--- config.mk ---
export PLATFORM = ihp-sg13g2
export DESIGN_NAME = cause_collector
export DESIGN_NICKNAME = d
export VERILOG_FILES = /design/src/rtl/interrupt_pkg.sv /design/src/rtl/irq_line_sync.sv /design/src/rtl/cause_collector.sv
export SDC_FILE = /design/constraint.sdc
export NUM_CORES = 1
export LEC_CHECK = 0
export ABC_CLOCK_PERIOD_IN_PS = 800
export BUFFER_PORTS_ARGS = -buffer_cell sg13g2_buf_4
export CAP_MARGIN = 10
export CORE_MARGIN = 25
export CORE_UTILIZATION = 45
export CTS_CLUSTER_SIZE = 7
export DETAILED_ROUTE_END_ITERATION = 12
export GPL_TIMING_DRIVEN = 1
export PLACE_DENSITY_LB_ADDON = 0.1
export RECOVER_POWER = 100
export SYNTH_ARGS = -nofsm -noshare
export SYNTH_HDL_FRONTEND = slang
export SYNTH_SLANG_ARGS = --single-unit
export TNS_END_PERCENT = 10
--- constraint.sdc ---
create_clock -name clk -period 0.8 [get_ports clk]
set_input_delay 0.08 -clock clk [delete_from_list [all_inputs] [get_ports clk]]
set_output_delay 0.08 -clock clk [all_outputs]
set_load 0.02 [all_outputs]
--- src/rtl/interrupt_pkg.sv ---
// Shared definitions for the interrupt cause path: vector geometry, cause
// indices and the helper that decides whether jisr/il services one line.
package interrupt_pkg;

  localparam int CA_W = 23;
  localparam int IL_W = 5;

  // Cause indices inside ca[22:0]
  localparam int CA_RESET  = 0;
  localparam int CA_ILL    = 1;
  localparam int CA_MAL    = 2;
  localparam int CA_PFF    = 3;
  localparam int CA_PFLS   = 4;
  localparam int CA_TRAP   = 5;
  localparam int CA_OVF    = 6;
  localparam int CA_NMI    = 16;
  localparam int CA_BUSERR = 17;
  localparam int CA_EXT0   = 18;

  // Internal (pipeline) and external (line) ranges of the cause vector
  localparam int INT_LO = 0;
  localparam int INT_HI = 15;
  localparam int EXT_LO = 16;
  localparam int EXT_HI = 22;

  typedef logic [CA_W-1:0] ca_t;
  typedef logic [IL_W-1:0] il_t;

  // What the internal cause register does this cycle
  typedef enum logic [1:0] {
    INT_LOAD  = 2'd0,
    INT_HOLD  = 2'd1,
    INT_FLUSH = 2'd2
  } int_op_e;

  // True when the controller is taking the interrupt whose cause index is idx
  function automatic logic clr_hit(input logic jisr, input il_t il, input int unsigned idx);
    return jisr && (il == il_t'(idx));
  endfunction

endpackage

--- src/rtl/irq_line_sync.sv ---
// One external request line: synchroniser chain, edge detector and the
// pending flop that feeds the cause vector. LEVEL selects level-following
// behaviour instead of the sticky edge latch. SYNC_STAGES must be >= 2.
module irq_line_sync #(
  parameter int SYNC_STAGES = 2,
  parameter bit LEVEL       = 1'b0
) (
  input  logic clk,
  input  logic rst_n,
  input  logic clr,
  input  logic irq,
  output logic pend,
  output logic pend_next
);

  logic [SYNC_STAGES-1:0] r_sync;
  logic                   r_prev;
  logic                   r_pend;
  logic                   w_s;
  logic                   w_rise;
  logic                   w_pend_next;

  assign w_s    = r_sync[SYNC_STAGES-1];
  assign w_rise = w_s & ~r_prev;

  // Next pending value: level lines follow the synchronised input; edge
  // lines latch a rising edge and drop only when serviced. A new edge in the
  // same cycle as the clear wins so the event is not lost.
  always_comb begin
    w_pend_next = r_pend;
    if (LEVEL) begin
      w_pend_next = w_s;
    end else begin
      w_pend_next = w_rise | (r_pend & ~clr);
    end
  end

  // Synchroniser, edge history and pending state; all cleared by reset so a
  // line held high across reset release produces exactly one edge.
  always_ff @(posedge clk or negedge rst_n) begin
    if (!rst_n) begin
      r_sync <= '0;
      r_prev <= 1'b0;
      r_pend <= 1'b0;
    end else begin
      r_sync <= {r_sync[SYNC_STAGES-2:0], irq};
      r_prev <= w_s;
      r_pend <= w_pend_next;
    end
  end

  assign pend      = r_pend;
  assign pend_next = w_pend_next;

endmodule

--- src/rtl/cause_collector.sv ---
// Builds the registered cause vector for the interrupt controller: the low
// bits capture pipeline exception strobes, the high bits hold synchronised
// external requests. jisr/il feedback flushes the internal causes and clears
// the serviced external bit.
module cause_collector
  import interrupt_pkg::*;
#(
  parameter int               N_INT       = 16,
  parameter int               N_EXT       = 7,
  parameter int               SYNC_STAGES = 2,
  parameter logic [N_EXT-1:0] LEVEL_MASK  = '0
) (
  input  logic                   clk,
  input  logic                   rst_n,
  input  logic [N_INT-1:0]       int_cause,
  input  logic                   int_valid,
  input  logic                   stall,
  input  logic [N_EXT-1:0]       ext_irq,
  input  logic                   jisr,
  input  logic [IL_W-1:0]        il,
  output logic [N_INT+N_EXT-1:0] ca,
  output logic                   ext_pending
);

  logic [N_INT-1:0] r_int;
  logic             r_ext_pending;
  int_op_e          w_int_op;
  logic [N_EXT-1:0] w_clr;
  logic [N_EXT-1:0] w_pend;
  logic [N_EXT-1:0] w_pend_next;

  // Priority for the internal register: flush on jisr, then stall hold, else load
  always_comb begin
    w_int_op = INT_LOAD;
    if (jisr) begin
      w_int_op = INT_FLUSH;
    end else if (stall) begin
      w_int_op = INT_HOLD;
    end
  end

  // Internal cause register; bubbles (int_valid=0) load zero
  always_ff @(posedge clk or negedge rst_n) begin
    if (!rst_n) begin
      r_int <= '0;
    end else begin
      case (w_int_op)
        INT_FLUSH: r_int <= '0;
        INT_HOLD:  r_int <= r_int;
        default:   r_int <= int_valid ? int_cause : '0;
      endcase
    end
  end

  // One synchroniser/pending slice per external line
  generate
    for (genvar gi = 0; gi < N_EXT; gi++) begin : g_line
      assign w_clr[gi] = clr_hit(jisr, il, N_INT + gi);

      irq_line_sync #(
        .SYNC_STAGES (SYNC_STAGES),
        .LEVEL       (LEVEL_MASK[gi])
      ) u_line (
        .clk       (clk),
        .rst_n     (rst_n),
        .clr       (w_clr[gi]),
        .irq       (ext_irq[gi]),
        .pend      (w_pend[gi]),
        .pend_next (w_pend_next[gi])
      );
    end
  endgenerate

  // Summary flag registered from the same next-state as the pending bits so
  // it changes in the same cycle as ca
  always_ff @(posedge clk or negedge rst_n) begin
    if (!rst_n) begin
      r_ext_pending <= 1'b0;
    end else begin
      r_ext_pending <= |w_pend_next;
    end
  end

  assign ca          = {w_pend, r_int};
  assign ext_pending = r_ext_pending;

endmodule

Word-level counts from Yosys, hierarchy flattened

Index checks and enable logic that the tools add are counted.

Word-level logic and storage cells: 79
Output and inout port bits: 24
Register bits after elaboration: 45

Reductions and logical operators: 8
Bitwise operators: 35
Multiplexer cells: 4
Equal/unequal tests: 9

Operators with widths:

| operator                                                               | number |
|---|---|
| 5-bit equality test (second input constant)                            | 7 |
| 16-bit case mux with 2 select lines                                    | 1 |
| 16-bit 2-to-1 mux                                                      | 1 |
| 1-bit bitwise AND                                                      | 14 |
| 1-bit NOT                                                              | 14 |
| 1-bit logical AND                                                      | 7 |
| 1-bit OR                                                               | 7 |
| 7-bit OR reduction                                                     | 1 |
| 2-bit by 1-bit equality test with 1-bit output (second input constant) | 1 |
| 2-bit equality test (second input constant)                            | 1 |
| 2-bit 2-to-1 mux                                                       | 1 |
| 1-bit 2-to-1 mux                                                       | 1 |

Logic depth before layout (Yosys ltp)

Gate-level depths: netlist of run 1.

Depth in word-level cells: 6
Gate-level depth with buffers: 5
Mapped depth without buffers: 4

Hierarchy

From an unflattened synthesis of run 1, not the netlist that was laid out.

Cells, all modules: 137
Area total of the unflattened synthesis: 3104.4 um^2

By module, submodules not included:

| module          | times used | sequential area each (um^2) | area an instance (um^2) | cells an instance |
|---|---|---|---|---|
| cause_collector | 1          | 832.8                       | 1567.6                  | 88 |
| irq_line_sync   | 7          | 196.0                       | 219.5                   | 7 |

Least setup slack after synthesis of run 1

Ideal clock, no wire load.

Kind: input -> register
Start point: input il[0]
End point: register r_ext_pending, in the netlist ext_pending
Arrival time: 0.614 ns
Slack: 0.053 ns
Path buffers: 0
Setup time: 0.134 ns
Stages: 4
Data required time: 0.666 ns
Cell sequence: nand3b_1 > o21ai_1 > and4_1 > nand4_1

Longest elaborated chain between the ends: 6
Elaborated cells on any way between the ends: 36

Ends and longest elaborated chain:

| item                 | line                  | source |
|---|---|---|
| from (decl)          | cause_collector.sv:20 | `input logic [IL_W-1:0] il,` |
| 5-bit equality test  | interrupt_pkg.sv:38   | `return jisr && (il == il_t'(idx));` |
| 1-bit logical AND    | interrupt_pkg.sv:38   |  |
| 1-bit NOT            | irq_line_sync.sv:34   | `w_pend_next = w_rise \| (r_pend & ~clr);` |
| 1-bit bitwise AND    | irq_line_sync.sv:34   |  |
| 1-bit OR             | irq_line_sync.sv:34   |  |
| 7-bit OR reduction * | cause_collector.sv:80 | `r_ext_pending <= \|w_pend_next;` |
| to (signal assigned) | cause_collector.sv:80 |  |
| to (decl)            | cause_collector.sv:26 | `logic r_ext_pending;` |

Every way passes the cells marked *; elsewhere a longest branch is shown, timed or not.
A chain may end at the register's enable or synchronous reset.

Worst setup path in the final report of run 1

Start point: register g_line[1].u_line.r_pend
End point: register r_ext_pending, in the netlist ext_pending

Longest elaborated chain between the ends: 3

Ends and longest elaborated chain:

| item                   | line                  | source |
|---|---|---|
| from (decl)            | irq_line_sync.sv:18   | `logic r_pend;` |
| from (signal assigned) | irq_line_sync.sv:48   | `r_pend <= w_pend_next;` |
| 1-bit bitwise AND      | irq_line_sync.sv:34   |  |
| 1-bit OR               | irq_line_sync.sv:34   |  |
| 7-bit OR reduction     | cause_collector.sv:80 |  |

Every way passes these cells.

==> summary.md, run 1 <==
| Metric | Value |
|---|---|
| Run status | `finished, final reports clean` |
| Most instantiated cells after synthesis | `sg13g2_dfrbpq_1, sg13g2_inv_1, sg13g2_a22oi_1` |
| Final #Nets | `250` |
| Row count | `20` |
| Worst hold path cell count | `3` |
| Core area | `6024 um2` |
| Commonest register cell after synthesis | `sg13g2_dfrbpq_1` |
| Global-route usage over all layers | `4.672%` |
| Number of clock sinks | `45` |
| Largest buffer count on any clock path | `2` |
| Share of the synthesized area in the top cell type | `76.01%` |
| Synth area leaders | `sg13g2_dfrbpq_1, sg13g2_a22oi_1, sg13g2_inv_1` |
| CTS Buf Count | `9` |
| Ys Warns | `1` |
| Clock transition at path regs | `0.05 ns` |
| Type of element capturing the critical path | `flip-flop` |
| Launching point of the worst reg2reg path | `g_line[1].u_line.pend$_DFF_PN0_` |
| Critical path launch point type | `flip-flop` |
| Filler-free cell count of the finished design | `218` |
| Width of the die | `130.3 um` |
| Cell with the most instances after synthesis | `sg13g2_dfrbpq_1` |
| Average wire length per cell after detail routing | `26.22 um` |
| Slew of the pin with the lowest slew margin | `0.2402 ns` |
| Uppermost signal routing layer after detailed routing | `Metal4` |
| Height of the die | `130.3 um` |
| Max-cap viol count | `0` |
| Number of port buffers | `56` |
| Final Slew Violations | `0` |
| Sum of Metal3 wire segment lengths after detailed routing | `2.490 mm` |
| Gate Count Post-Synth | `126` |
| Die footprint | `16980 um2` |
| Number of vias after detailed routing | `1206` |
| Yosys reg bits | `45` |
| CP peak stage delay | `0.20 ns` |
| Average vias per placed instance | `5.532` |
| Number of distinct library cell variants in the gate-level netlist after synthesis | `17` |
| Hold slack final | `0.03942 ns` |
| Clock root cell | `sg13g2_buf_4` |
| Number of hold-slack violations in the final timing report | `0` |
| Reg2Reg Capture Point | `ext_pending$_DFF_PN0_` |
| Total negative setup slack | `0 ns` |
| Critical Path Slowest Stage Cell | `sg13g2_dfrbpq_1` |
| Top-level I/O count | `57` |
| Initial DRC Count | `67` |
| Well Taps | `0` |
| Proportion of layout cells with a drive suffix above 1 | `16.06%` |
| Number of max-fanout violations in the final report | `0` |
| Crit path time final | `0.7350 ns` |
| Power per cell area | `1073 nW/um2` |
| Largest net degree at the start of global routing | `9` |
| Hold crit path type | `input port to flip-flop` |
| Total inserted antenna cells | `0` |
| Critical path arrival | `0.82 ns` |
| Worst min-delay path startpoint | `int_cause[7]` |
| Worst-case hold path end point | `r_int[7]$_DFFE_PN0N_` |
| Clk Latency, worst-skew pair | `0.22 ns` |
| Critical path class | `flip-flop to flip-flop` |
| Metal2 Routed Length | `3.097 mm` |
| Count of cells along the worst register-to-register path | `3` |
| Starting utilization of the core area | `48.16%` |
| Slack of the worst reg-to-reg path | `0.07 ns` |
| Final Routed Wirelength | `5.716 mm` |
| Length of routed Metal4 wiring | `127 um` |
| Final worst-path cycle share | `91.87%` |
| Unrepaired setup endpoints after global routing | `false` |
| HPWL after detailed placement | `4.679 mm` |
| Total power | `4210 uW` |
| Critical path fanouts, max | `3` |
| Post-Synthesis Net Count | `159` |
| Number of placed instances with taps included | `198` |
| Share of the yosys chip area belonging to registers | `76.01%` |
| Endpoints failing setup | `0` |
| Largest voltage drop on the vdd net | `8.497 mV` |
| Detailed-route DRC error count | `0` |
| H-tree depth reported by CTS | `3` |
| P_leak | `0.1585 uW` |
| Antenna violations before repair | `0` |
| Synth-to-Final Area Change | `35.27%` |
| DRT antenna net count | `0` |
| Placer congestion estimate | `0.5298` |
| Ordered list of cells on the worst path | `a22oi_1, and4_1, nand4_1` |
| First drt pass iteration count | `4` |
| Required @ worst endpoint | `0.89 ns` |
| Biggest area consumer among synthesized cells | `sg13g2_dfrbpq_1` |
| Via count of the first global-routing pass | `1302` |
| Post-synthesis instance area | `2901 um2` |
| First-pass GRT wire length | `8.712 mm` |
| TritonCTS clock tree | `built` |
| Highest clock rate | `1361 MHz` |
| Average cell area after synthesis | `23.03 um2` |
| Worst max-slew margin expressed relative to the limit | `90.42%` |
| Overflow left after global routing | `0` |
| Max Clock Skew | `0.005076 ns` |
kinds of logic (layout without fill, tap and decap cells):
group	after synthesis	after routing	share of synthesized area (%)
compound gates	28	28	10.04
simple gates	20	20	7.131
flops	45	45	76.01
buf+inv	33	125	6.819
stage by stage:
| stage | worst slack (ns) | utilization (%) | area, um2 |
|---|---|---|---|
| floorplan | 0.05253 | - | 2901 |
| global placement | -0.06032 | 64.22 | 3868 |
| detailed placement | -0.09939 | 64.22 | 3868 |
| CTS | 0.06826 | 68.55 | 4130 |
| global route | 0.008144 | 65.15 | 3925 |
| finish | 0.06502 | 65.15 | 3925 |
area by class of cell:
type,instances,area [um2]
clock buffers,9,130.6
clock inverters,3,16.33
fillers,289,2099
inverters,24,130.6
multi-input cells,48,491.7
flip-flops and latches,45,2205
repair buffers,89,950.7
critical path: cells and delay by family (launching register included):
| kind | cells | cell delay, ns |
|---|---|---|
| compound gates | 1 | 0.12 |
| simple gates | 2 | 0.29 |
| flops | 1 | 0.20 |
layout by cell type (no fill, tap or decap), types with 3 or more instances in the layout:
cell,Yosys,final
sg13g2_dlygate4sd2_1,0,7
sg13g2_nand2_1,6,6
sg13g2_dfrbpq_1,45,45
sg13g2_o21ai_1,6,6
sg13g2_dlygate4sd3_1,0,7
sg13g2_buf_4,0,33
sg13g2_buf_1,8,50
sg13g2_and4_1,3,3
sg13g2_inv_1,24,27
sg13g2_a22oi_1,21,21
how the worst max path moves through the flow:
stage / start / endpoint / slack (ns) / cells after the start
global route: g_line[5].u_line.r_prev$_DFF_PN0_ / ext_pending$_DFF_PN0_ / 0.008 / 4
floorplan: il[0] / ext_pending$_DFF_PN0_ / 0.05 / 4
global placement: il[0] / ext_pending$_DFF_PN0_ / -0.06 / 5
finish: g_line[1].u_line.pend$_DFF_PN0_ / ext_pending$_DFF_PN0_ / 0.07 / 3
CTS: g_line[1].u_line.pend$_DFF_PN0_ / ext_pending$_DFF_PN0_ / 0.07 / 3
detailed placement: il[0] / ext_pending$_DFF_PN0_ / -0.1 / 5
metal layers:
metal | vias to the layer above | global-route usage [%]
Metal1 | 640 | -
Metal2 | 539 | 11.69
Metal3 | 27 | 7.453
Metal4 | 0 | 0
Metal5 | - | 0
sequential cells by signal, summed over array words and instances, names as in the netlist:
signal / flops
r_int: 16
g_line.u_line.r_prev: 7
ext_pending: 1
g_line.u_line.r_sync: 14
g_line.u_line.pend: 7
repair_timing:
item                       4_1_cts  5_1_grt
hold buffers                     7        0
gates resized for setup          0        0
setup buffers                    0        1
setup endpoints to repair        0        1
hold endpoints to repair         7        0
power breakdown:
part | switching (uW) | total (uW) | internal (uW)
combinational | 126 | 266 | 140
clock | 458 | 883 | 425
sequential | 21.1 | 3060 | 3040
total | 605 | 4210 | 3600
Note: power is estimated with default switching activity, not from simulation.
==> run 2, diff against run 1 <==
--- a/config.mk
+++ b/config.mk
@@ -9,11 +9,12 @@
 export BUFFER_PORTS_ARGS = -buffer_cell sg13g2_buf_4
 export CAP_MARGIN = 10
 export CORE_MARGIN = 25
-export CORE_UTILIZATION = 45
+export CORE_UTILIZATION = 46
+export CTS_BUF_LIST = sg13g2_buf_4 sg13g2_buf_8
 export CTS_CLUSTER_SIZE = 7
 export DETAILED_ROUTE_END_ITERATION = 12
 export GPL_TIMING_DRIVEN = 1
-export PLACE_DENSITY_LB_ADDON = 0.1
+export PLACE_DENSITY = 0.78
 export RECOVER_POWER = 100
 export SYNTH_ARGS = -nofsm -noshare
 export SYNTH_HDL_FRONTEND = slang
==> run 2 against run 1 <==
  * Combinational power barely moved
  * Power increased by 0.22%
  * Clock skew barely moved
  * Utilization rose by 0.46 points
  * Clock power up 1%
  * Die area shrank 1.3%
  * Critical endpoint unchanged
  * Largest power group unchanged
==> summary.md, run 2 (synthesized netlist as in run 1, its figures left out) <==
| Metric | Value |
|---|---|
| TritonCTS clock tree | `built` |
| Max-cap viol count | `0 (unchanged)` |
| Max FFs per register | `16 (unchanged)` |
| Max Clock Skew | `0.005016 ns (-0.00006054 ns)` |
| Clock network power share | `21.2% (+0.2 points)` |
| Source of the critical timing path | `il[0]` |
| Number of vias after detailed routing | `1258 (+4.3%)` |
| Sequential power share | `72.5% (-0.2 points)` |
| Hold crit path type | `input port to flip-flop` |
| Critical path class | `input port to flip-flop` |
| Critical Path Slowest Stage Cell | `sg13g2_nand3b_1` |
| H-tree depth reported by CTS | `3 (unchanged)` |
| Critical path fanouts, max | `4 (+1)` |
| P_leak | `0.1526 uW (-3.7%)` |
| CTS Buf Count | `9 (unchanged)` |
| First drt pass iteration count | `4 (unchanged)` |
| CP peak stage delay | `0.21 ns (about the same)` |
| Slew of the pin with the lowest slew margin | `0.2216 ns (-0.01860 ns)` |
| Core area | `5951 um2 (-1.2%)` |
| Width of the die | `129.4 um (-0.68%)` |
| Total inserted antenna cells | `0 (unchanged)` |
| Switching component of the power | `619.7 uW (+2.4%)` |
| Global-route usage over all layers | `5.220% (+0.55 points)` |
| Sum of Metal3 wire segment lengths after detailed routing | `2.016 mm (-19%)` |
| Total power | `4219 uW (+0.22%)` |
| Highest clock rate | `1341 MHz (-1.5%)` |
| Average wire length per cell after detail routing | `28.12 um (+7.2%)` |
| Final #Nets | `249 (-0.40%)` |
| Detailed-route DRC error count | `0 (unchanged)` |
| Largest buffer count on any clock path | `2 (unchanged)` |
| Total negative setup slack | `0 ns (unchanged)` |
| Placer congestion estimate | `0.4848 (-8.5%)` |
| Height of the die | `129.4 um (-0.68%)` |
| Biggest registers after layout | `r_int x16, g_line.u_line.r_sync x14` |
| Final worst slack | `0.05420 ns (-0.01082 ns)` |
| Switching Share | `14.69% (+0.31 points)` |
| Number of clock sinks | `45 (unchanged)` |
| Final Routed Wirelength | `6.102 mm (+6.8%)` |
| Crit path time final | `0.7458 ns (+0.01082 ns)` |
| Overflow left after global routing | `0 (unchanged)` |
| Power per cell area | `1081 nW/um2 (+0.73%)` |
| DRT antenna net count | `0 (unchanged)` |
| Largest voltage drop on the vdd net | `7.149 mV (-16%)` |
| Launching point of the worst reg2reg path | `g_line[1].u_line.r_prev$_DFF_PN0_` |
| Count of cells along the worst register-to-register path | `4 (+1)` |
| Proportion of layout cells with a drive suffix above 1 | `16.59% (+0.53 points)` |
| Uppermost signal routing layer after detailed routing | `Metal4` |
| Final worst-path cycle share | `93.23% (+1.4 points)` |
| Reg2Reg Capture Point | `ext_pending$_DFF_PN0_` |
| Ordered list of cells on the worst path | `buf_1, nand3b_1, o21ai_1, and4_1, nand4_1` |
| Number of port buffers | `56 (unchanged)` |
| Antenna violations before repair | `0 (unchanged)` |
| Portion of total power attributed to combinational logic | `6.2% (about the same)` |
| Slack of the worst reg-to-reg path | `0.06 ns (about the same)` |
| Cell internal pwr | `3599 uW (-0.14%)` |
| Initial DRC Count | `88 (+31%)` |
| Setup slack at placement | `-0.1323 ns (-0.03294 ns)` |
| HPWL after detailed placement | `5.003 mm (+6.9%)` |
| Die footprint | `16750 um2 (-1.3%)` |
| Synth-to-Final Area Change | `34.58%` |
| Critical path arrival | `0.84 ns (+0.02 ns)` |
| Number of hold-slack violations in the final timing report | `0 (unchanged)` |
| Required @ worst endpoint | `0.89 ns (about the same)` |
| Largest net degree at the start of global routing | `9 (unchanged)` |
| Endpoints failing setup | `0 (unchanged)` |
| Largest Register | `r_int` |
| Row count | `20 (unchanged)` |
| Starting utilization of the core area | `48.75% (+0.59 points)` |
| First-pass GRT wire length | `9.028 mm (+3.6%)` |
| Clk Latency, worst-skew pair | `0.23 ns (about the same)` |
| Top library cells by usage in the layout, fill and taps aside | `sg13g2_buf_1, sg13g2_dfrbpq_1, sg13g2_buf_4` |
| Critical path launch point type | `input port` |
| Well Taps | `0 (unchanged)` |
| Via count of the first global-routing pass | `1264 (-2.9%)` |
| Clock transition at path regs | `0.04 ns (about the same)` |
| Average vias per placed instance | `5.797 (+4.8%)` |
| Metal2 Routed Length | `3.888 mm (+26%)` |
| Most frequent standard cell in the layout excluding fill and tap cells | `sg13g2_buf_1` |
| Final Slew Violations | `0 (unchanged)` |
| Fillers | `292 (+1.0%)` |
| Length of routed Metal4 wiring | `198 um (+56%)` |
| Run status | `finished, final reports clean` |
| Type of element capturing the critical path | `flip-flop` |
| Worst Setup EP | `ext_pending$_DFF_PN0_` |
| Worst max-slew margin expressed relative to the limit | `91.16% (+0.74 points)` |
| Top-level I/O count | `57 (unchanged)` |
| Number of max-fanout violations in the final report | `0 (unchanged)` |
| Clock root cell | `sg13g2_buf_4` |
## run 2: cell types whose count changed in the layout (fill, tap and decap cells not counted)
cell,previous run,this run
sg13g2_buf_1,50,49
sg13g2_buf_2,0,2
sg13g2_buf_4,33,32
sg13g2_buf_8,1,0
sg13g2_nor3_1,1,0
sg13g2_nor3_2,0,1
## run 2: timing repair
item | CTS | global route
hold endpoints to repair | 7 | 0
setup endpoints to repair | 0 | 1
hold buffers | 7 | 0
resized for setup | 0 | 0
setup buffers | 0 | 1
## run 2: worst min-delay path by stage
stage                                            to  depth (start not counted)  slack (ns)          from
2_1_floorplan  g_line[0].u_line.r_sync[0]$_DFF_PN0_                          0        0.11    ext_irq[0]
3_5_place_dp   g_line[0].u_line.r_sync[0]$_DFF_PN0_                          1        0.17    ext_irq[0]
5_1_grt                        r_int[3]$_DFFE_PN0N_                          3       0.008  int_cause[3]
4_1_cts                        r_int[1]$_DFFE_PN0N_                          3        0.02  int_cause[1]
3_3_place_gp   g_line[5].u_line.r_sync[0]$_DFF_PN0_                          1        0.17    ext_irq[5]
6_report                       r_int[3]$_DFFE_PN0N_                          3        0.03  int_cause[3]
## run 2: cell type report
class | count | area (um2) | area share (%)
multi-input cells | 48 | 499.0 | 12.78
flip-flops and latches | 45 | 2205 | 56.46
clock inverters | 3 | 16.33 | 0.4182
clock buffers | 9 | 130.6 | 3.346
repair buffers | 88 | 923.5 | 23.65
inverters | 24 | 130.6 | 3.346
## run 2: routing by layer
metal,vias to the layer above,GRT usage [%]
Metal2,582,15.79
Metal4,0,0.3123
Metal1,639,-
Metal5,-,0
Metal3,37,6.016
## run 2: power by group through the flow
stage                     clock network, uW  logic (uW)  registers, uW
after global placement                    0         268           3090
after detailed placement                  0         279           3100
after floorplan                           0        56.6           3110
after CTS                               922         301           3060
final                                   896         263           3060
after global routing                   1010         286           3060
## run 2: critical path: cells and delay by family
family | cells | cell delay, ns
and+or+nand+nor | 3 | 0.51
AOI/OAI and AO/OA | 1 | 0.17
buffers and inverters | 1 | 0.08
## run 2: metrics by stage
step	instances	hold WS (ns)	utilization, %	area, um2
5_1_grt	217	0.008155	65.61	3905
3_3_place_gp	197	0.1721	64.76	3854
4_1_cts	216	0.01960	69.15	4115
6_report	217	0.02817	65.61	3905
2_1_floorplan	126	0.1122	-	2901
3_5_place_dp	197	0.1720	64.76	3854
==> run 3, diff against run 2 <==
--- a/config.mk
+++ b/config.mk
@@ -5,7 +5,6 @@
 export SDC_FILE = /design/constraint.sdc
 export NUM_CORES = 1
 export LEC_CHECK = 0
-export ABC_CLOCK_PERIOD_IN_PS = 800
 export BUFFER_PORTS_ARGS = -buffer_cell sg13g2_buf_4
 export CAP_MARGIN = 10
 export CORE_MARGIN = 25
@@ -14,6 +13,7 @@
 export CTS_CLUSTER_SIZE = 7
 export DETAILED_ROUTE_END_ITERATION = 12
 export GPL_TIMING_DRIVEN = 1
+export MAX_ROUTING_LAYER = Metal4
 export PLACE_DENSITY = 0.78
 export RECOVER_POWER = 100
 export SYNTH_ARGS = -nofsm -noshare
==> run 3 against run 2 <==
  * Non-clock buffer count unchanged
  * Critical path type is now flip-flop to flip-flop
  * Utilization unchanged
  * Critical path depth down 1
  * Routed wire length up 0.39%
  * Final area unchanged
  * First-iteration DRC count up 4.5%
  * Register-to-register slack about the same
  * Count of clock-buffer cells in the layout unchanged
  * Clock power up 0.8%
  * Clock skew about the same
  * Global-route usage up 2.0 points
==> summary.md, run 3 (synthesized netlist as in run 1, its figures left out) <==
| Metric | Value |
|---|---|
| First-pass GRT wire length | `9.043 mm (+0.17%)` |
| Final Slew Violations | `0 (unchanged)` |
| Highest clock rate | `1341 MHz (about the same)` |
| Antenna violations before repair | `0 (unchanged)` |
| Largest voltage drop on the vdd net | `7.195 mV (+0.65%)` |
| Switching component of the power | `627.2 uW (+1.2%)` |
| Detailed-route DRC error count | `0 (unchanged)` |
| CP peak stage delay | `0.20 ns (about the same)` |
| Final Routed Wirelength | `6.126 mm (+0.39%)` |
| Synth-to-Final Area Change | `34.58% (unchanged)` |
| Well Taps | `0 (unchanged)` |
| Die footprint | `16750 um2 (unchanged)` |
| Number of clock sinks | `45 (unchanged)` |
| Placement Cell Area | `3854 um2 (unchanged)` |
| Number of vias after detailed routing | `1279 (+1.7%)` |
| Number of port buffers | `56 (unchanged)` |
| Total negative setup slack | `0 ns (unchanged)` |
| Placer congestion estimate | `0.5968 (+23%)` |
| Sequential power share | `72.4% (about the same)` |
| CTS Buf Count | `9 (unchanged)` |
| Overflow left after global routing | `0 (unchanged)` |
| Filler-free cell count of the finished design | `217 (unchanged)` |
| Average vias per placed instance | `5.894 (+1.7%)` |
| Quantity of gates resized following cts | `0 (unchanged)` |
| Run status | `finished, final reports clean` |
| Number of hold-slack violations in the final timing report | `0 (unchanged)` |
| Max Clock Skew | `0.005078 ns (+0.00006200 ns)` |
| Critical path arrival | `0.84 ns (about the same)` |
| Height of the die | `129.4 um (unchanged)` |
| First drt pass iteration count | `4 (unchanged)` |
| Initial DRC Count | `92 (+4.5%)` |
| Worst max-slew margin expressed relative to the limit | `91.48% (+0.31 points)` |
| Required @ worst endpoint | `0.89 ns (about the same)` |
| Core area | `5951 um2 (unchanged)` |
| Max FFs per register | `16 (unchanged)` |
| Largest Register | `r_int` |
| Critical path class | `flip-flop to flip-flop` |
| Hold crit path type | `input port to flip-flop` |
| Clk Latency, worst-skew pair | `0.23 ns (about the same)` |
| Endpoints failing setup | `0 (unchanged)` |
| Via count of the first global-routing pass | `1268 (+0.32%)` |
| Width of the die | `129.4 um (unchanged)` |
| Average wire length per cell after detail routing | `28.23 um (+0.39%)` |
| Biggest registers after layout | `r_int x16, g_line.u_line.r_sync x14` |
| Final worst-path cycle share | `93.21% (about the same)` |
| Power per cell area | `1082 nW/um2 (+0.17%)` |
| Setup slack at placement | `-0.1323 ns (unchanged)` |
| Clock network power share | `21.4% (+0.2 points)` |
| HPWL after detailed placement | `5.003 mm (unchanged)` |
| Final worst slack | `0.05436 ns (+0.0001592 ns)` |
| Metal2 Routed Length | `3.821 mm (-1.7%)` |
| Length of routed Metal4 wiring | `256 um (+29%)` |
| Critical path launch point type | `flip-flop` |
| H-tree depth reported by CTS | `3 (unchanged)` |
| Critical Path Slowest Stage Cell | `sg13g2_and4_1` |
| Proportion of layout cells with a drive suffix above 1 | `16.59% (unchanged)` |
| DRT antenna net count | `0 (unchanged)` |
| Max-cap viol count | `0 (unchanged)` |
| Crit path time final | `0.7456 ns (-0.0001592 ns)` |
| Final #Nets | `249 (unchanged)` |
| Clock transition at path regs | `0.05 ns (about the same)` |
| P_leak | `0.1526 uW (unchanged)` |
| Clock root cell | `sg13g2_buf_4` |
| Global-route usage over all layers | `7.223% (+2.0 points)` |
| Uppermost signal routing layer after detailed routing | `Metal4` |
| Portion of total power attributed to combinational logic | `6.2% (about the same)` |
| Type of element capturing the critical path | `flip-flop` |
| Top library cells by usage in the layout, fill and taps aside | `sg13g2_buf_1, sg13g2_dfrbpq_1, sg13g2_buf_4` |
| Slew of the pin with the lowest slew margin | `0.2137 ns (-0.007881 ns)` |
| Row count | `20 (unchanged)` |
| Starting utilization of the core area | `48.75% (unchanged)` |
| Top-level I/O count | `57 (unchanged)` |
| Ordered list of cells on the worst path | `inv_1, a22oi_1, and4_1, nand4_1` |
| Number of max-fanout violations in the final report | `0 (unchanged)` |
| Largest net degree at the start of global routing | `9 (unchanged)` |
| Cell internal pwr | `3599 uW (about the same)` |
| Most frequent standard cell in the layout excluding fill and tap cells | `sg13g2_buf_1` |
| TritonCTS clock tree | `built` |
| Largest buffer count on any clock path | `2 (unchanged)` |
| Sum of Metal3 wire segment lengths after detailed routing | `2.048 mm (+1.6%)` |
| Total inserted antenna cells | `0 (unchanged)` |
| Number of placed instances with taps included | `197 (unchanged)` |
| Post-route cell area | `3905 um2 (unchanged)` |
| Critical path fanouts, max | `2 (-2)` |
| Switching Share | `14.84% (+0.15 points)` |
run 3: cell counts in the layout (fill, tap and decap cells not counted):
Identical to the previous run, type by type.
run 3: routing by layer:
metal,up-vias,track usage [%]
Metal3,40,6.016
Metal4,0,0.3123
Metal5,-,-
Metal2,598,15.70
Metal1,641,-
run 3: worst max-delay path, delay by kind of cell, from the launching register on:
| family | cells | cell delay [ns] |
|---|---|---|
| and+or+nand+nor | 2 | 0.29 |
| DFF | 1 | 0.18 |
| AOI/OAI and AO/OA | 1 | 0.11 |
| buffers and inverters | 1 | 0.03 |
run 3: cell type report:
type	count	area, um2
fill	292	2047
clock buffer	9	130.6
timing repair buffer	88	923.5
sequential	45	2205
multi-input combinational	48	499.0
inverter	24	130.6
clock inverter	3	16.33
run 3: path summary, 6_finish.rpt:
kind                                                      startpoint  slack (ns)                                   end  depth (start not counted)
worst max-delay path               g_line[1].u_line.r_prev$_DFF_PN0_        0.05                 ext_pending$_DFF_PN0_                          4
worst min-delay path                                    int_cause[3]        0.03                  r_int[3]$_DFFE_PN0N_                          3
worst max register to register     g_line[1].u_line.r_prev$_DFF_PN0_        0.05                 ext_pending$_DFF_PN0_                          4
worst min register to register  g_line[2].u_line.r_sync[0]$_DFF_PN0_        0.20  g_line[2].u_line.r_sync[1]$_DFF_PN0_                          0
max in group asynchronous                                      rst_n        0.21                  r_int[2]$_DFFE_PN0N_                          3
min in group asynchronous                                      rst_n        0.10     g_line[0].u_line.r_prev$_DFF_PN0_                          1
run 3: repair_timing:
action	CTS	global route
hold buffers	7	0
setup buffers	0	1
endpoints found under the hold margin	7	0
endpoints found under the setup margin	0	1
run 3: power by group through the flow:
stage / clock (uW) / sequential [uW] / combinational (uW)
floorplan: 0 / 3110 / 56.6
global placement: 0 / 3090 / 268
detailed placement: 0 / 3100 / 279
CTS: 922 / 3060 / 301
global route: 1010 / 3060 / 286
finish: 903 / 3060 / 264
run 3: per-stage QoR:
step	hold slack, ns	util (%)	total power [uW]
finish	0.02589	65.61	4226
global route	0.009543	65.61	4356
CTS	0.01960	69.15	4285
detailed placement	0.1720	64.76	3376
global placement	0.1721	64.76	3362
floorplan	0.1122	-	3164
